--- config.mk ---
export PLATFORM = ihp-sg13g2
export DESIGN_NAME = alu_op_sequencer
export DESIGN_NICKNAME = d
export VERILOG_FILES = /design/src/rtl/alu_op_sequencer.sv
export SDC_FILE = /design/constraint.sdc
export NUM_CORES = 1
export LEC_CHECK = 0
export BUFFER_PORTS_ARGS = -buffer_cell sg13g2_buf_2
export CAP_MARGIN = 20
export CORE_MARGIN = 20
export CORE_UTILIZATION = 30
export DETAILED_ROUTE_END_ITERATION = 8
export GPL_TIMING_DRIVEN = 0
export SYNTH_ARGS = -nofsm -noshare
export SYNTH_HDL_FRONTEND = slang
export SYNTH_SLANG_ARGS = --single-unit
--- constraint.sdc ---
create_clock -name clk -period 0.8 [get_ports clk]
set_input_delay 0.12 -clock clk [delete_from_list [all_inputs] [get_ports clk]]
set_output_delay 0.12 -clock clk [all_outputs]
set_load 0.02 [all_outputs]
--- src/rtl/alu_op_sequencer.sv ---
// Operand/issue sequencer in front of a combinational ALU: register-file read, registered ALU drive,
// result capture with writeback and flags. Define ALU_OP_SEQ_R0_ZERO_EN to hard-wire register 0 to zero.
//
// state | meaning
// IDLE  | instr_ready high, waiting for an instruction
// READ  | operands read from the register file into alu_a/alu_b/alu_sel
// EXEC  | ALU inputs stable; result captured, written back, flags updated
// RESP  | res_valid high until res_ready

module alu_op_sequencer #(
   parameter int WIDTH = 4,
   parameter int NREGS = 4,
   localparam int AW = (NREGS > 1) ? $clog2(NREGS) : 1
) (
   input  logic             clk,
   input  logic             rst,
   input  logic             instr_valid,
   output logic             instr_ready,
   input  logic [2:0]       instr_op,
   input  logic [AW-1:0]    instr_rd,
   input  logic [AW-1:0]    instr_rs1,
   input  logic [AW-1:0]    instr_rs2,
   input  logic             wr_en,
   input  logic [AW-1:0]    wr_addr,
   input  logic [WIDTH-1:0] wr_data,
   output logic [WIDTH-1:0] alu_a,
   output logic [WIDTH-1:0] alu_b,
   output logic [2:0]       alu_sel,
   input  logic [WIDTH-1:0] alu_result,
   input  logic             alu_carry,
   output logic             res_valid,
   input  logic             res_ready,
   output logic [WIDTH-1:0] res_data,
   output logic             flag_z,
   output logic             flag_c,
   input  logic [AW-1:0]    dbg_addr,
   output logic [WIDTH-1:0] dbg_data
);

`ifdef ALU_OP_SEQ_R0_ZERO_EN
   localparam bit R0_ZERO = 1'b1;
`else
   localparam bit R0_ZERO = 1'b0;
`endif

   localparam logic [2:0] OP_ADD = 3'b000;
   localparam logic [2:0] OP_SUB = 3'b001;

   typedef enum logic [1:0] {
      IDLE = 2'd0,
      READ = 2'd1,
      EXEC = 2'd2,
      RESP = 2'd3
   } state_t;

   state_t state, state_next;

   logic [2:0]       op_q;
   logic [AW-1:0]    rd_q;
   logic [AW-1:0]    rs1_q;
   logic [AW-1:0]    rs2_q;
   logic [WIDTH-1:0] rf [NREGS];

   logic             accept;
   logic             read_fire;
   logic             exec_fire;
   logic             resp_done;
   logic [WIDTH-1:0] opnd_a;
   logic [WIDTH-1:0] opnd_b;
   logic             wr_allowed;
   logic             wb_allowed;

   always_comb begin
      state_next  = state;
      instr_ready = 1'b0;
      accept      = 1'b0;
      read_fire   = 1'b0;
      exec_fire   = 1'b0;
      resp_done   = 1'b0;
      case (state)
         IDLE: begin
            instr_ready = 1'b1;
            if (instr_valid) begin
               accept     = 1'b1;
               state_next = READ;
            end
         end
         READ: begin
            read_fire  = 1'b1;
            state_next = EXEC;
         end
         EXEC: begin
            exec_fire  = 1'b1;
            state_next = RESP;
         end
         RESP: begin
            if (res_ready) begin
               resp_done  = 1'b1;
               state_next = IDLE;
            end
         end
         default: state_next = IDLE;
      endcase
   end

   always_ff @(posedge clk) begin
      if (rst) state <= IDLE;
      else     state <= state_next;
   end

   // Register 0 optionally reads as zero and ignores every write
   assign opnd_a     = (R0_ZERO && rs1_q == '0) ? '0 : rf[rs1_q];
   assign opnd_b     = (R0_ZERO && rs2_q == '0) ? '0 : rf[rs2_q];
   assign dbg_data   = (R0_ZERO && dbg_addr == '0) ? '0 : rf[dbg_addr];
   assign wr_allowed = !(R0_ZERO && wr_addr == '0);
   assign wb_allowed = !(R0_ZERO && rd_q == '0);

   always_ff @(posedge clk) begin
      if (rst) begin
         op_q      <= '0;
         rd_q      <= '0;
         rs1_q     <= '0;
         rs2_q     <= '0;
         alu_a     <= '0;
         alu_b     <= '0;
         alu_sel   <= '0;
         res_data  <= '0;
         res_valid <= 1'b0;
         flag_z    <= 1'b0;
         flag_c    <= 1'b0;
         for (int i = 0; i < NREGS; i++) rf[i] <= '0;
      end else begin
         if (accept) begin
            op_q  <= instr_op;
            rd_q  <= instr_rd;
            rs1_q <= instr_rs1;
            rs2_q <= instr_rs2;
         end
         if (read_fire) begin
            alu_a   <= opnd_a;
            alu_b   <= opnd_b;
            alu_sel <= op_q;
         end
         if (exec_fire) begin
            res_data  <= alu_result;
            flag_z    <= (alu_result == '0);
            res_valid <= 1'b1;
            if (op_q == OP_ADD || op_q == OP_SUB) flag_c <= alu_carry;
         end else if (resp_done) begin
            res_valid <= 1'b0;
         end
         if (wr_en && wr_allowed) rf[wr_addr] <= wr_data;
         // Later assignment: writeback wins over a same-cycle external write
         if (exec_fire && wb_allowed) rf[rd_q] <= alu_result;
      end
   end

endmodule

Word level (Yosys, flattened, before mapping)
Memories as Yosys holds them, arrays and structs flattened. A register that Yosys moved wholly into a read port is not among the register bits.
Cells that the tools add are included.
Storage, ports and cells
  bits in registers: 21
  RAM bits: 16
  bits of input ports: 27
  memories: 1
Memory list
  rf: words 4, width 4, read ports 3, clocked after memory_dff 2, wr ports 4, RTL line 62  | logic [WIDTH-1:0] rf [NREGS];
Cells by class
  equal/unequal tests: 6
  multiplexer cells: 26
  reduce and logical (&&, ||, !) cells: 9
Operators by type and width (count)
  2-to-1 mux 1 bit: 19
  2-to-1 mux 2 bit: 4
  2-to-1 mux 4 bit: 2
  case mux 2 bit (4 select lines): 1
  OR reduction 4 bit: 2
  equality test 2 bit (second input constant): 2
  zero test 4 bit: 1
  != test 2 bit (second input constant): 2
  AND reduction 2 bit: 2
  equality test 3 x 1 -> 1 bit (second input constant): 1
  zero test 3 bit: 1
  equality test 2 x 1 -> 1 bit (second input constant): 1
  zero test 2 bit: 1
  nonzero test 2 bit: 1
  logical OR 1 bit: 1

Depth between registers and ports, before layout
Gate-level depths: netlist (run 1).
  depth in word-level cells: 7
  depth in mapped cells: 6

Least setup slack after synthesis (run 1)
No wires, ideal clock.
  kind: reg-to-reg
  start point: register state[0]
  end point: register op_q[0]
  data arrival time: 830 ps
  slack: -156 ps
  cell stages (with the launch flop): 7
  buffers on the path: 2
  period minus slack after synthesis: 956 ps
  cells stage by stage: dfrbpq_1 buf_8 nor2_1 and2_1 buf_2 nand2_1 a21oi_1
On the way
  cells in the longest elaborated chain, start to end: 2
RTL lines
  start, declared: RTL line 56  | state_t state, state_next;
  start signal, assigned: RTL line 108  | else state <= state_next;
  zero test 2 bit: RTL line 80  | case (state)
  2-to-1 mux 1 bit: RTL line 80
  end signal, assigned: RTL line 134  | op_q <= instr_op;
  end, declared: RTL line 58  | logic [2:0] op_q;
No other way between the ends.
A chain may end at the register's enable or synchronous reset.

Worst setup path in the final report (run 1)
  start point: register state[0]
  end point: register alu_sel[2]
On the way
  cells in the longest elaborated chain, start to end: 2
RTL lines
  equality test 2 x 1 -> 1 bit: RTL line 80
  2-to-1 mux 1 bit: RTL line 80
  end signal, assigned: RTL line 142  | alu_sel <= op_q;
  end, declared: RTL line 28  | output logic [2:0] alu_sel,
No other way between the ends.

==> impl_metrics.json, run 1 <==
{
  "via_per_inst": 5.54,
  "fmax_mhz": 1130,
  "dieArea_sq_um": 26200,
  "fin_worst_skew_ns": 0.00650,
  "syn_avg_cell_area_sq_um": 19.6,
  "metal2_length_mm": 5.44,
  "grt_max_degree": 9,
  "rr_worst_depth": 8,
  "ys_seq_area_frac": 0.496,
  "min_path_type": "input port to flop",
  "fanout_violations": 0,
  "worstSetupStartpointType": "flop",
  "die_y_microns": 162,
  "grt_pass1_wl_mm": 15.4,
  "dr_wl_metal3_mm": 4.60,
  "fin_cells": 375,
  "cts-buffers-inserted": 9,
  "clk_latency_ns": 0.24,
  "hpwlAfterDp_mm": 7.42,
  "cellPowerDensity_nw_per_um2": 794,
  "drive_above_1_share": 0.451,
  "utilization": 0.450,
  "root_buffer": "buf_4",
  "metal4RoutedLength_microns": 291,
  "critPathKind": "flop to flop",
  "peakVddDrop_uv": 7580,
  "syn_inst": 227,
  "worst-r2r-setup-slack_ns": -0.08,
  "grt_overflow": 0,
  "io_pins": 50,
  "post-route-period-util": 1.10,
  "cts_num_sinks": 45,
  "crit_fanout": 6,
  "drv_slew": 0,
  "final_common_cell": "buf_2",
  "worst_ep_required_time_ns": 0.91,
  "hold_viol_final": 0,
  "drt_iter0_drc": 86,
  "failed_checks": "setup timing",
  "initial_core_util": 0.313,
  "reg2reg_from": "state[0]",
  "clockBufferDepth": 2,
  "worstPathArrival_ns": 0.99,
  "cts.clk_slew.worst_paths_ns": 0.05,
  "final_cell_mix": "buf_2, tiehi, nand2_2, mux2_1, dfrbpq_1",
  "area_delta_synth_final_pct": 44.0,
  "io_buffers": 48,
  "ys_ff_latch": 45,
  "die_w_microns": 162,
  "core_sq_um": 14200,
  "status": "complete, but fails checks",
  "dp.cells": 330,
  "timing.rr.end": "alu_sel[2]",
  "hold_buffers": 0,
  "totalWireLength_mm": 10.3,
  "hp-start": "instr_rs2[1]",
  "fin_nets": 401,
  "period_minus_slack_ns": 0.883,
  "leakagePower_uw": 0.534,
  "synth_cell_types": 27,
  "grt_setup_unrepaired": "true",
  "ant_nets": 0,
  "cts_max_level": 3,
  "fp-row-count": 31,
  "fin_ws_ns": -0.0830,
  "antenna_found_initial": 0,
  "grt_usage": 0.0542,
  "taps": 0,
  "cap_violations": 0,
  "tightestPinTransition_ns": 0.306,
  "drc": 0,
  "gp_congestion": 0.497,
  "maxSlewHeadroom": 0.878,
  "cp-end-kind": "flop",
  "hold_depth": 3,
  "wl_per_cell_microns": 27.5,
  "first_global_vias": 2228,
  "cts_tree": "built",
  "dr.pass1.iters": 4,
  "diodes": 0,
  "syn-cell-area_sq_um": 4450,
  "setup_viol": 41,
  "yosysWarningCount": 1,
  "via_count": 2076,
  "min_to": "rs2_q[1]"
}
==> worst max-delay path, stage by stage, from the launching register on <==
cell	delay, ns
dfrbpq_2	0.21
buf_8	0.09
buf_8	0.07
inv_8	0.02
nor2_2	0.09
buf_8	0.10
buf_8	0.07
nand2_1	0.05
a21oi_1	0.06
==> synthesized netlist by cell type (all sizes together) <==
| cell type | instances | area (sq um) |
|---|---|---|
| dfrbpq | 45 | 2200 |
| a22oi | 1 | 10.8 |
| nand3 | 3 | 27.2 |
| buf | 13 | 142 |
| and3 | 1 | 12.7 |
| nor3 | 3 | 34.5 |
| mux4 | 12 | 457 |
| nand3b | 2 | 25.4 |
| nor4 | 1 | 10.9 |
| and2 | 1 | 9.07 |
| mux2 | 33 | 602 |
| a21oi | 26 | 236 |
| nor2b | 20 | 185 |
| inv | 1 | 5.44 |
| tiehi | 1 | 7.26 |
| nand2b | 2 | 18.1 |
| nand4 | 1 | 10.9 |
| nand2 | 55 | 403 |
| nor2 | 6 | 47.2 |
==> report_power, final <==
group | internal, uW | switching, uW
logic | 511 | 377
registers | 3190 | 54.8
clock network | 425 | 530
total | 4130 | 962
==> timing repair <==
action | in CTS | in global routing
gates resized for setup | 77 | 48
setup buffers | 29 | 9
setup endpoints to repair | 50 | 49
pin swaps | 9 | 20
==> logic make-up after synthesis <==
family	after synthesis	synth area share
AO/OA/AOI/OAI	27	0.0555
AND/OR/NAND/NOR	95	0.176
flip-flops	45	0.496
other	1	0.00163
multiplexers	45	0.238
buffers and inverters	14	0.0330
==> final cells by class <==
type                    instances  area, sq um
plain buffers                  10          180
clock buffers                   9          131
clock inverters                 3         16.3
fillers                       843         7820
inverters                       1         18.1
multi-input cells             167         2330
flip-flops and latches         45         2240
tie cells                      45          327
repair buffers                 95         1170
==> state kept, by name (all words and copies together), names as in the netlist <==
register,cells
alu_b,4
res_data,4
rd_q,2
flag_c,1
op_q,3
alu_sel,3
rs1_q,2
rf,16
rs2_q,2
res_valid,1
state,2
flag_z,1
alu_a,4
==> metrics by stage <==
step | hold slack, ns | setup TNS (ns) | total power [uW] | cell area, sq um | worst slack, ns
finish | 0.0533 | -1.96 | 5090 | 6410 | -0.0830
CTS | 0.0374 | -2.52 | 5020 | 6120 | -0.112
global route | 0.0282 | -4.49 | 5280 | 6410 | -0.142
floorplan | 0.221 | -0.489 | 3670 | 4830 | -0.0464
detailed placement | 0.288 | -21.73 | 3880 | 5350 | -0.838
global placement | 0.283 | -6.72 | 3850 | 5270 | -0.234
==> layer usage <==
layer / global-route usage / vias to the layer above / part of all wire
Metal2: 0.136 / 938 / 0.53
Metal5: 0 / - / 0
Metal3: 0.0846 / 43 / 0.44
Metal1: - / 1095 / -
Metal4: 0.00279 / 0 / 0.028
==> worst max-delay path by stage <==
stage	from	to	slack, ns	cells after the start
floorplan	state[0]	flag_c	-0.05	5
global placement	rst	alu_b[2]	-0.23	6
detailed placement	rst	alu_a[2]	-0.84	10
CTS	state[1]	flag_c	-0.11	6
global route	state[1]	instr_ready	-0.14	4
finish	state[0]	alu_sel[2]	-0.08	8
No activity file was read; power rests on OpenSTA's default activity.
==> run 2: changes to the inputs <==
Settings changed: GPL_TIMING_DRIVEN 0 to default, SLEW_MARGIN from default to 20.
==> run 2 against run 1 <==
Total power fell by 1.0%; the run still ends with setup timing unresolved; non-clock buffer count rose by 7; routed wire length fell by 5.6%; clock power fell by 1%; global-route usage fell by 0.43 points; clock skew barely moved; combinational power fell by 5.7%; via count fell by 3.1%; hold slack improved by 0.0070 ns; count of clock-buffer cells in the layout did not move; flip-flop and latch count did not move.
==> impl_metrics.json, run 2 (synthesis results as in run 1) <==
{
  "slowest_stage": "mux4_1",
  "diodes": 0,
  "clkPwrFrac": 0.187,
  "io_pins": 50,
  "die_w_microns": 162,
  "regMostFlops": "rf",
  "path_cells": "mux4_1 > buf_8",
  "comb_power_share": 0.166,
  "cts.clk_slew.worst_paths_ns": 0.05,
  "fin_ws_ns": -0.0736,
  "io_buffers": 49,
  "final_cell_mix": "buf_2, tiehi, nand2_2, mux2_1, buf_1",
  "drt_iter0_drc": 77,
  "fillers": 870,
  "wl_per_cell_microns": 25.5,
  "fanout_violations": 0,
  "startpoint": "rf[3][1]",
  "initial_core_util": 0.313,
  "setup_viol": 37,
  "core_sq_um": 14200,
  "final_common_cell": "buf_2",
  "p_int_uw": 4090,
  "period_minus_slack_ns": 0.874,
  "timing.rr.end": "alu_b[0]",
  "hpwlAfterDp_mm": 7.32,
  "root_buffer": "buf_4",
  "leakagePower_uw": 0.527,
  "crit_fanout": 2,
  "clk_latency_ns": 0.23,
  "fmax_mhz": 1140,
  "drive_above_1_share": 0.497,
  "dr.pass1.iters": 4,
  "drv_slew": 0,
  "status": "complete, but fails checks",
  "worstSetupStartpointType": "flop",
  "tightestPinTransition_ns": 0.224,
  "reg2reg_from": "state[0]",
  "cellPowerDensity_nw_per_um2": 785,
  "gp_congestion": 0.499,
  "cts_max_level": 3,
  "rr_worst_depth": 7,
  "maxSlewHeadroom": 0.911,
  "total_power_uw": 5040,
  "worst_ep_required_time_ns": 0.68,
  "drc": 0,
  "grt_max_degree": 9,
  "largest_reg_flops": 16,
  "critPathKind": "flop to output pin",
  "crit_path_end": "dbg_data[1]",
  "pwr-share-seq": 0.646,
  "min_path_type": "input port to flop",
  "clockBufferDepth": 2,
  "peakVddDrop_uv": 10400,
  "grt_usage": 0.0499,
  "cap_violations": 0,
  "worst-r2r-setup-slack_ns": -0.07,
  "grt_overflow": 0,
  "ant_nets": 0,
  "fin_nets": 408,
  "cts_tree": "built",
  "fp-row-count": 31,
  "area_delta_synth_final_pct": 44.2,
  "worstPathArrival_ns": 0.75,
  "regArea_sq_um": 2240,
  "critPathMaxStageDelay_ns": 0.22,
  "taps": 0,
  "grt_setup_unrepaired": "true",
  "via_count": 2012,
  "hp-start": "instr_op[1]",
  "cts-buffers-inserted": 9,
  "failed_checks": "setup timing",
  "fin_worst_skew_ns": 0.00679,
  "die_y_microns": 162,
  "switchingPower_uw": 942,
  "dieArea_sq_um": 26200,
  "grt_pass1_wl_mm": 14.6,
  "multi_input_area_sq_um": 2400,
  "antenna_found_initial": 0,
  "whs_ns": 0.0603,
  "switching_share": 0.187,
  "cts_num_sinks": 45,
  "first_global_vias": 2256,
  "cp-end-kind": "output pin",
  "hold_viol_final": 0,
  "totalWireLength_mm": 9.75,
  "post-route-period-util": 1.09,
  "via_per_inst": 5.27
}
[run 2: cell count changes in the layout (fill, tap and decap cells not counted), sizes merged]
cell,delta
buf,+7
[run 2: timing repair]
action	in CTS	in global routing
pin swaps	25	15
setup buffers	15	7
setup endpoints to repair	37	48
gates resized for setup	46	61
hold buffers	0	0
[run 2: cell type report]
type / instances / share of cell area
inverter: 1 / 0.00283
timing repair buffer: 112 / 0.201
sequential: 45 / 0.349
clock buffer: 9 / 0.0204
clock inverter: 3 / 0.00254
multi-input combinational: 167 / 0.374
tie: 45 / 0.0509
[run 2: critical path, delay by kind of cell (launching register included)]
kind / cells / cell delay, ns
flip-flops: 1 / 0.20
multiplexers: 1 / 0.22
buffers and inverters: 1 / 0.09
[run 2: worst min path at each step]
stage	to	slack, ns	cells after the start
after floorplan	op_q[2]	0.22	2
after global placement	alu_sel[0]	0.28	2
after detailed placement	alu_sel[0]	0.28	2
after CTS	op_q[1]	0.05	3
after global routing	op_q[1]	0.04	3
final	op_q[1]	0.06	3
[run 2: power by group through the flow]
stage | Combinational, uW | Clock (uW) | Sequential, uW
CTS | 734 | 976 | 3250
global route | 897 | 1060 | 3260
detailed placement | 631 | 0 | 3290
global placement | 624 | 0 | 3280
finish | 837 | 944 | 3250
floorplan | 395 | 0 | 3270
[run 2: per-layer routing]
layer   vias up  routed length [microns]  GRT usage
Metal5        -                        0          0
Metal4        0                       67          0
Metal3       14                     4220     0.0796
Metal2      895                     5460      0.125
Metal1     1103                        -          -
[run 2: per-stage QoR]
stage	utilization	worst slack, ns	TNS, ns	cell area, sq um	instances
after floorplan	-	-0.0464	-0.489	4830	271
after detailed placement	0.393	-0.0815	-1.73	5600	349
after CTS	0.428	-0.0873	-0.679	6090	376
after global placement	0.393	-0.0519	-1.37	5600	349
after global routing	0.451	-0.137	-3.77	6420	382
final	0.451	-0.0736	-1.36	6420	382
==> run 3: changes to the inputs <==
Settings changed: CELL_PAD_IN_SITES_DETAIL_PLACEMENT from default to 1, CELL_PAD_IN_SITES_GLOBAL_PLACEMENT from default to 2, PLACE_DENSITY_LB_ADDON from default to 0.1.
==> run 3 against run 2 <==
The flow still finishes with violations (setup timing); via count decreased by 2.6%; global-route usage is 0.39 points higher; register-to-register slack about the same; highest routed layer unchanged; hold slack worse by 0.0047 ns; largest cell class unchanged; critical path type is now flop to flop.
==> impl_metrics.json, run 3 (synthesis results as in run 1) <==
{
  "totalWireLength_mm": 10.0,
  "grt_max_degree": 9,
  "drc": 0,
  "setup_viol": 36,
  "peakVddDrop_uv": 10000,
  "antenna_found_initial": 0,
  "first_global_vias": 2245,
  "die_y_microns": 162,
  "gp_congestion": 0.494,
  "regMostFlops": "rf",
  "maxSlewHeadroom": 0.908,
  "post-route-period-util": 1.08,
  "io_pins": 50,
  "crit_fanout": 7,
  "cellPowerDensity_nw_per_um2": 796,
  "clk_latency_ns": 0.23,
  "hold_depth": 3,
  "fp-row-count": 31,
  "hpwlAfterDp_mm": 7.56,
  "drt_iter0_drc": 54,
  "initial_core_util": 0.313,
  "dieArea_sq_um": 26200,
  "total_power_uw": 5030,
  "clockBufferDepth": 2,
  "cp-end-kind": "flop",
  "final_cell_mix": "buf_2, tiehi, buf_1, nand2_1, mux2_1",
  "largest_reg_flops": 16,
  "worst-r2r-setup-slack_ns": -0.06,
  "period_minus_slack_ns": 0.862,
  "ant_nets": 0,
  "fin_ws_ns": -0.0616,
  "worstPathArrival_ns": 0.97,
  "grt_usage": 0.0538,
  "fin_setup_tns_ns": -1.21,
  "min_path_type": "input port to flop",
  "cap_violations": 0,
  "status": "complete, but fails checks",
  "via_count": 1960,
  "cts_tree": "built",
  "core_sq_um": 14200,
  "cts-buffers-inserted": 9,
  "grt_pass1_wl_mm": 15.4,
  "diodes": 0,
  "drv_slew": 0,
  "critPathKind": "flop to flop",
  "cts_max_level": 3,
  "failed_checks": "setup timing",
  "fin_worst_skew_ns": 0.00371,
  "fmax_mhz": 1160,
  "rr_worst_depth": 6,
  "tightestPinTransition_ns": 0.231,
  "leakagePower_uw": 0.505,
  "dr.pass1.iters": 6,
  "grt_overflow": 0,
  "die_w_microns": 162,
  "worstSetupStartpointType": "flop",
  "area_delta_synth_final_pct": 42.0,
  "via_per_inst": 5.12,
  "io_buffers": 49,
  "fanout_violations": 0,
  "drive_above_1_share": 0.420,
  "taps": 0,
  "hold_viol_final": 0,
  "grt_setup_unrepaired": "true",
  "final_common_cell": "buf_2",
  "whs_ns": 0.0557,
  "cts.clk_slew.worst_paths_ns": 0.05,
  "worst_ep_required_time_ns": 0.91,
  "cts_num_sinks": 45,
  "fin_nets": 409,
  "wl_per_cell_microns": 26.2,
  "root_buffer": "buf_4"
}
## run 3: cell count changes in the layout (fill, tap and decap cells not counted), moves of 3 or more
cell / before / now
a21oi_2: 22 / 19
nand2_1: 11 / 31
a21oi_1: 4 / 7
buf_4: 18 / 15
buf_1: 29 / 36
buf_2: 55 / 51
nand2_2: 44 / 24
## run 3: worst paths after layout
kind                from          end
max reg2reg     state[1]  res_data[0]
max             state[1]  res_data[0]
min reg2reg   alu_sel[2]   alu_sel[2]
min          instr_op[1]      op_q[1]
## run 3: per-stage QoR
stage / area [sq um] / util / std cells / worst slack (ns)
global placement: 5590 / 0.393 / 347 / -0.0723
global route: 6320 / 0.444 / 383 / -0.130
floorplan: 4830 / - / 271 / -0.0464
detailed placement: 5590 / 0.393 / 347 / -0.0902
CTS: 6080 / 0.427 / 380 / -0.0888
finish: 6320 / 0.444 / 383 / -0.0616
## run 3: layout make-up
type | count | area, sq um
multi-input combinational | 167 | 2320
timing repair buffer | 113 | 1280
sequential | 45 | 2240
tie | 45 | 327
fill | 962 | 7910
clock inverter | 3 | 16.3
inverter | 1 | 5.44
clock buffer | 9 | 131
## run 3: timing repair
item	CTS	global route
setup buffers	21	5
hold buffers	0	0
pin swaps	5	7
endpoints found under the hold margin	0	0
resized for setup	41	37
endpoints found under the setup margin	36	46
## run 3: power by group
| part | switching [uW] | total, uW | internal (uW) |
|---|---|---|---|
| Clock | 543 | 969 | 426 |
| Combinational | 355 | 818 | 463 |
| Sequential | 55.0 | 3240 | 3190 |
## run 3: per-layer routing
| layer | GRT usage | wire [microns] |
|---|---|---|
| Metal5 | 0 | 0 |
| Metal3 | 0.0890 | 4660 |
| Metal4 | 0 | 12 |
| Metal2 | 0.131 | 5370 |
## run 3: critical path: stages (launching register included)
cell      delay [ns]
dfrbpq_2        0.24
buf_2           0.11
buf_8           0.07
nor2b_2         0.11
buf_8           0.09
nand2_2         0.05
a21oi_2         0.07
